$ cat src/rtl/parking_gate_arbiter.sv
// Single-lane barrier arbiter: entry/exit round-robin, capacity check, commit pulses.
// Optional macro GATE_TIMEOUT_EN closes an unused open gate after TIMEOUT_CYCLES.
module parking_gate_arbiter #(
  parameter int TIMEOUT_CYCLES = 16
) (
  input  logic       clk,
  input  logic       reset,
  input  logic       entry_req,
  input  logic       entry_is_uni,
  input  logic       exit_req,
  input  logic       exit_is_uni,
  input  logic       car_passed,
  input  logic [9:0] uni_vacated_space,
  input  logic [9:0] total_vacated_space,
  output logic       barrier_open,
  output logic       car_entered,
  output logic       is_uni_car_entered,
  output logic       car_exited,
  output logic       is_uni_car_exited,
  output logic       entry_denied,
  output logic       busy
);

  localparam logic [1:0] IDLE       = 2'd0;
  localparam logic [1:0] ENTRY_OPEN = 2'd1;
  localparam logic [1:0] EXIT_OPEN  = 2'd2;
  localparam logic [1:0] COMMIT     = 2'd3;

  if (TIMEOUT_CYCLES < 1) begin : g_bad_cfg
    $error("TIMEOUT_CYCLES must be at least 1");
  end

  logic [1:0] state;
  logic       uni_q;
  logic       prio_entry;
  logic       entry_ok;
  logic       entry_live;
  logic       grant_exit;
  logic       grant_entry;
  logic       deny;
  logic       start;
  logic       is_open;
  logic       tmo_expired;

  assign entry_ok = (total_vacated_space != '0)
                 && (!entry_is_uni || (uni_vacated_space != '0));

  // A just-denied request sits out one idle cycle before re-evaluation.
  assign entry_live  = entry_req && !entry_denied;
  assign grant_exit  = exit_req && !(entry_live && entry_ok && prio_entry);
  assign grant_entry = entry_live && entry_ok && !grant_exit;
  assign deny        = entry_live && !entry_ok && !exit_req;

  assign start   = (state == IDLE) && (grant_exit || grant_entry);
  assign is_open = (state == ENTRY_OPEN) || (state == EXIT_OPEN);
  assign busy    = (state != IDLE);

`ifdef GATE_TIMEOUT_EN
  localparam int CW = $clog2(TIMEOUT_CYCLES + 1);

  logic [CW-1:0] tmo;

  always_ff @(posedge clk or posedge reset) begin
    if (reset) begin
      tmo <= '0;
    end else if (start) begin
      tmo <= CW'(TIMEOUT_CYCLES);
    end else if (is_open && (tmo != '0)) begin
      tmo <= tmo - 1'b1;
    end
  end

  // Expires on the edge that takes the counter to zero.
  assign tmo_expired = (tmo == CW'(1));
`else
  assign tmo_expired = 1'b0;
`endif

  always_ff @(posedge clk or posedge reset) begin
    if (reset) begin
      state              <= IDLE;
      barrier_open       <= 1'b0;
      uni_q              <= 1'b0;
      prio_entry         <= 1'b0;
      car_entered        <= 1'b0;
      is_uni_car_entered <= 1'b0;
      car_exited         <= 1'b0;
      is_uni_car_exited  <= 1'b0;
      entry_denied       <= 1'b0;
    end else begin
      car_entered        <= 1'b0;
      is_uni_car_entered <= 1'b0;
      car_exited         <= 1'b0;
      is_uni_car_exited  <= 1'b0;
      entry_denied       <= 1'b0;
      unique case (state)
        IDLE: begin
          if (grant_exit) begin
            state        <= EXIT_OPEN;
            barrier_open <= 1'b1;
            uni_q        <= exit_is_uni;
            prio_entry   <= 1'b1;
          end else if (grant_entry) begin
            state        <= ENTRY_OPEN;
            barrier_open <= 1'b1;
            uni_q        <= entry_is_uni;
            prio_entry   <= 1'b0;
          end else if (deny) begin
            entry_denied <= 1'b1;
          end
        end
        ENTRY_OPEN, EXIT_OPEN: begin
          if (car_passed) begin
            state              <= COMMIT;
            barrier_open       <= 1'b0;
            car_entered        <= (state == ENTRY_OPEN);
            is_uni_car_entered <= (state == ENTRY_OPEN) && uni_q;
            car_exited         <= (state == EXIT_OPEN);
            is_uni_car_exited  <= (state == EXIT_OPEN) && uni_q;
          end else if (tmo_expired) begin
            state        <= IDLE;
            barrier_open <= 1'b0;
          end
        end
        COMMIT:  state <= IDLE;
        default: state <= IDLE;
      endcase
    end
  end

endmodule

$ cat config.mk
export PLATFORM = ihp-sg13g2
export DESIGN_NAME = parking_gate_arbiter
export DESIGN_NICKNAME = d
export VERILOG_FILES = /design/src/rtl/parking_gate_arbiter.sv
export SDC_FILE = /design/constraint.sdc
export NUM_CORES = 1
export LEC_CHECK = 0
export BUFFER_PORTS_ARGS = -buffer_cell sg13g2_buf_2
export CELL_PAD_IN_SITES_DETAIL_PLACEMENT = 0
export CELL_PAD_IN_SITES_GLOBAL_PLACEMENT = 1
export CORE_AREA = 24 24 87 90
export DETAILED_ROUTE_END_ITERATION = 10
export DIE_AREA = 0 0 111 114
export PLACE_DENSITY_LB_ADDON = 0.1
export REMOVE_ABC_BUFFERS = 1
export SYNTH_ARGS = -nofsm -noshare
export SYNTH_HDL_FRONTEND = slang
export SYNTH_SLANG_ARGS = --single-unit
$ cat constraint.sdc
create_clock -name clk -period 1.3 [get_ports clk]
set_clock_uncertainty 0.2 [all_clocks]
set_input_delay 0.26 -clock clk [delete_from_list [all_inputs] [get_ports clk]]
set_output_delay 0.26 -clock clk [all_outputs]
set_load 0.01 [all_outputs]
# Yosys cells after proc, flatten, opt, wreduce, memory -nomap -nowiden

Cells that the tools add are included.

Register bits after elaboration: 10
Input port bits: 27
Output and inout bits: 7
Logic and storage cells: 65

Eq/ne operators: 5
Muxes and demuxes: 24
Reductions and logical operators: 27

Operators with widths:

| cell               | count |
|---|---|
| $reduce_bool 10->1 | 2 |
| $mux 1             | 19 |
| $logic_and 1x1->1  | 10 |
| $logic_not 1->1    | 6 |
| $mux 2             | 3 |
| $pmux 2 s3         | 1 |
| $reduce_bool 2->1  | 3 |
| $eq 2x2->1 const B | 2 |
| $reduce_and 2->1   | 2 |
| $ne 3x3->1 const B | 1 |
| $reduce_and 3->1   | 1 |
| $eq 2x1->1 const B | 1 |
| $logic_not 2->1    | 1 |
| $ne 2x2->1 const B | 1 |
| $pmux 1 s2         | 1 |
| $reduce_or 2->1    | 1 |
| $logic_or 1x1->1   | 1 |

# Depth between registers and ports, before layout

Depth after elaboration: 12
Mapped depth: 5
Depth with buffers taken out: 5

# Worst setup path before layout

No wires, ideal clock.

Kind: input to register
Start: in uni_vacated_space[4]
End: reg uni_q
Setup time: 118 ps
Data arrival time: 857 ps
Path slack: 125 ps
Cell stages on the path: 5
Path through: nor4_2 -> nand4_1 -> nand3b_1 -> or4_1 -> and3_1

Longest elaborated chain between the ends: 11
Elaborated cells between the ends (all ways): 12
Those cells by class: mux: 1; reduce/logical: 11

RTL lines:

| item                               | RTL line | source |
|---|---|---|
| start: declaration                 | 13       | `input logic [9:0] uni_vacated_space,` |
| $reduce_bool 10->1 (*)             | 46       | `&& (!entry_is_uni \|\| (uni_vacated_space != '0));` |
| $logic_or 1x1->1 (*)               | 46       |  |
| $logic_and 1x1->1 (*)              | 46       |  |
| $logic_and 1x1->1 (*)              | 50, 51   |  |
| $logic_and 1x1->1                  | 50       | `assign grant_exit = exit_req && !(entry_live && entry_ok && prio_entry);` |
| $logic_not 1->1                    | 50       |  |
| $logic_and 1x1->1                  | 50       |  |
| $logic_not 1->1                    | 51       | `assign grant_entry = entry_live && entry_ok && !grant_exit;` |
| $logic_and 1x1->1                  | 51       |  |
| $reduce_bool 2->1 (no source line) | --       |  |
| $reduce_and 2->1 (no source line)  | --       |  |
| end signal: assignment             | 101      | `uni_q <= exit_is_uni;` |
| end signal: assignment             | 106      | `uni_q <= entry_is_uni;` |
| end: declaration                   | 34       | `logic uni_q;` |

Mark *: on every way between the ends. The rest lies on a longest branch, timed or not.
A chain may end at the register's enable or synchronous reset.

# Worst setup path after layout

Ends and elaborated chain as after synthesis.

==> summary.md <==
| Metric | Value |
|---|---|
| Count of vias placed by the detailed router | `470` |
| Crit path kind | `primary input to flip-flop` |
| Worst-path cell chain | `buf_2, nor4_2, nand4_1, nand3b_1, or4_1, and3_1` |
| Post-CTS Hold Fix Bufs | `0` |
| Logic pwr share | `26.7%` |
| Wire length of the first global-routing pass | `3650 microns` |
| Arrival time at the worst endpoint | `1020 ps` |
| Setup repair bufs after CTS | `0` |
| Tot Pwr | `950.5 uW` |
| Switching power as a share of total power | `24.59%` |
| Worst path required time | `1140 ps` |
| Final period util | `90.23%` |
| Layout overhead on the synthesized area | `38.91%` |
| Clock tree from TritonCTS | `built` |
| Number of distinct library cells after synthesis | `20` |
| Total gr overflow | `0` |
| Buffers from clock root to sink, at most | `2` |
| Total I/O pin count | `34` |
| Beginning of the worst hold path | `exit_req` |
| Post-place instance area | `1223 sq um` |
| R2R setup slack | `170 ps` |
| Clock period minus worst slack | `1173 ps` |
| Area of the mapped netlist | `899.9 sq um` |
| Leak Pwr | `163.5 nW` |
| Number of remaining DRC errors | `0` |
| Sequential fraction of the synthesis area | `54.44%` |
| Net Switching | `233.7 uW` |
| Number of instances resized during post-cts repair | `0` |
| Total count of max-transition violations in the final report | `0` |
| Largest cells by area after synthesis | `sg13g2_dfrbpq_1 (54%), sg13g2_nor2_1 (7.3%), sg13g2_nor3_1 (4.0%), sg13g2_o21ai_1 (4.0%), sg13g2_inv_1 (3.6%)` |
| Post-Place Worst Slack | `-38.71 ps` |
| Number of port buffers | `33` |
| Maximum Capacitance Violations | `0` |
| Half-perimeter wire length after detailed placement | `2109 microns` |
| Hold path cells | `2` |
| Final Instance Area | `1250 sq um` |
| Power density relative to cell area | `760.3 nW/um^2` |
| Max frequency | `852.6 MHz` |
| Router iterations before antenna repair | `2` |
| Run status | `completed` |
| Cell row count | `16` |
| Ant diodes | `0` |
| Core Box Area | `3803 sq um` |
| Tot GR Track Use | `2.835%` |
| Destination of the worst register-to-register timing path | `uni_q$_DFFE_PP0P_` |
| Die ar. | `12650 sq um` |
| Total CTS buffers | `3` |
| First DRT Iteration DRCs | `45` |
| Well Taps | `0` |
| Average size of a mapped cell | `16.07 sq um` |
| RSZ-0062 raised after global routing | `false` |
| Initial antenna violation count | `0` |
| Internal power of the cells | `716.6 uW` |
| Post-synthesis cell count | `56` |
| CTS Root Cell | `sg13g2_buf_2` |
| Finished Core Util | `32.87%` |
| Startpoint type of the worst setup path | `primary input` |
| Slew of the pin with the lowest slew margin | `225.3 ps` |
| Worst-skew pair later-pin latency | `150 ps` |
| Path class of the lowest-slack min-delay path | `primary input to flip-flop` |
| Share of power burned in the clock network | `11.0%` |
| Crit path capture type | `flip-flop` |
| Sink Count | `10` |
| Share of the synthesized area in the top cell type | `54.44%` |
| Clock-pin slew reported for the worst setup and hold paths after clock tree synthesis | `60 ps` |
| Final hold violation count | `0` |
| Starting density of the core | `23.66%` |
| # H-tree levels | `1` |
| Reg2Reg Launch Point | `entry_denied$_DFF_PP0_` |
| Worst relative slew slack | `91.01%` |
| Horiz. Die Dim | `111 microns` |
| Post-synth top area cell | `sg13g2_dfrbpq_1` |
| Vias per std cell | `4.947` |
| Largest fanout of any net on the critical path | `6` |
| Setup Viol. Count Final | `0` |
| Post-Route WL | `2397 microns` |
| Ratio of cells with drive above 1 in the final layout | `41.05%` |
| Via count of the first global-routing pass | `540` |
| Remaining antenna violation count | `0` |
| Largest net degree at the start of global routing | `9` |
| Synthesis-stage register bit count | `10` |
| Slowest cell on the critical path | `sg13g2_nand4_1` |
| Delay contributed by the slowest stage of the critical path | `170 ps` |
| Logic depth of the worst register-to-register path | `4` |
| Weighted congestion reported at the end of routability-driven placement | `0.4876` |
| Pins over their fanout limit | `0` |
| Total of warnings raised by yosys | `1` |
| Net count, final | `124` |
| Slack of the critical path | `127.1 ps` |
| CP startpoint | `uni_vacated_space[4]` |
| Worst min-delay path endpoint | `entry_denied$_DFF_PP0_` |
| Die Y | `114 microns` |
| Sequential power share | `62.3%` |
| Post-DR wirelength/cell | `25.23 microns` |
| Maximum ir drop on the vdd rail | `3.595 mV` |
-- worst max-delay path, delay by kind of cell --
family / cells / cell delay, ps
simple gates: 5 / 700
buf+inv: 1 / 60
-- per-layer routing --
metal / routed length [microns] / up-vias / GRT usage, %
Metal5: 0 / - / 0
Metal4: 0 / 0 / 0
Metal3: 929 / 0 / 4.348
Metal2: 1468 / 190 / 7.405
Metal1: - / 280 / -
-- sequential cells by signal (all words and copies together) (netlist names) --
register	cells
uni_q	1
is_uni_car_entered	1
barrier_open	1
is_uni_car_exited	1
car_entered	1
prio_entry	1
car_exited	1
entry_denied	1
state	2
-- metrics by stage --
step | std cells | TNS [ps] | hold slack [ps]
CTS | 95 | 0 | 62.69
floorplan | 56 | 0 | 57.01
global placement | 92 | -102.5 | 80.32
global route | 95 | 0 | 62.45
finish | 95 | 0 | 70.13
detailed placement | 92 | -63.28 | 74.88
-- layout make-up --
type	count	area, sq um
Sequential cell	10	489.9
Inverter	7	39.92
Fill cell	261	2553
Clock buffer	3	27.22
Multi-Input combinational cell	39	370.1
Timing Repair Buffer	36	323.0
-- kinds of logic after synthesis --
logic type	count (synthesis)	share of synthesized area [%]
simple gates	29	30.24
compound gates	10	10.88
buf+inv	7	4.436
flops	10	54.44
-- cell usage after synthesis --
cell,number
sg13g2_a21o_1,1
sg13g2_a21oi_1,3
sg13g2_a22oi_1,2
sg13g2_and2_1,1
sg13g2_and3_1,1
sg13g2_dfrbpq_1,10
sg13g2_inv_1,6
sg13g2_inv_2,1
sg13g2_nand2_1,4
sg13g2_nand2b_1,1
sg13g2_nand3_1,1
sg13g2_nand3b_1,1
sg13g2_nand4_1,1
sg13g2_nor2_1,9
sg13g2_nor2b_1,1
sg13g2_nor3_1,4
sg13g2_nor4_1,3
sg13g2_nor4_2,1
sg13g2_o21ai_1,4
sg13g2_or4_1,1
-- power groups by stage --
stage	Sequential, mW	Clock [mW]	Combinational (mW)
3_5_place_dp	0.601	0	0.258
6_report	0.593	0.105	0.253
5_1_grt	0.598	0.125	0.295
2_1_floorplan	0.604	0	0.138
4_1_cts	0.592	0.111	0.263
3_3_place_gp	0.600	0	0.263
-- cell usage in the layout (no fill, tap or decap), drive strengths merged, types with 2 or more instances in the layout --
| cell | instances |
|---|---|
| o21ai | 4 |
| nor2 | 9 |
| inv | 7 |
| a22oi | 2 |
| nor4 | 4 |
| a21oi | 3 |
| buf | 39 |
| dfrbpq | 10 |
| nand2 | 4 |
| nor3 | 4 |
-- worst max-delay path by stage --
stage	end	slack, ps	cells past startpoint
after detailed placement	uni_q$_DFFE_PP0P_	-40	6
after CTS	busy	100	3
after floorplan	uni_q$_DFFE_PP0P_	120	5
final	uni_q$_DFFE_PP0P_	130	6
after global routing	busy	30	3
after global placement	uni_q$_DFFE_PP0P_	-40	6
Power figures use the tool's default switching activity.
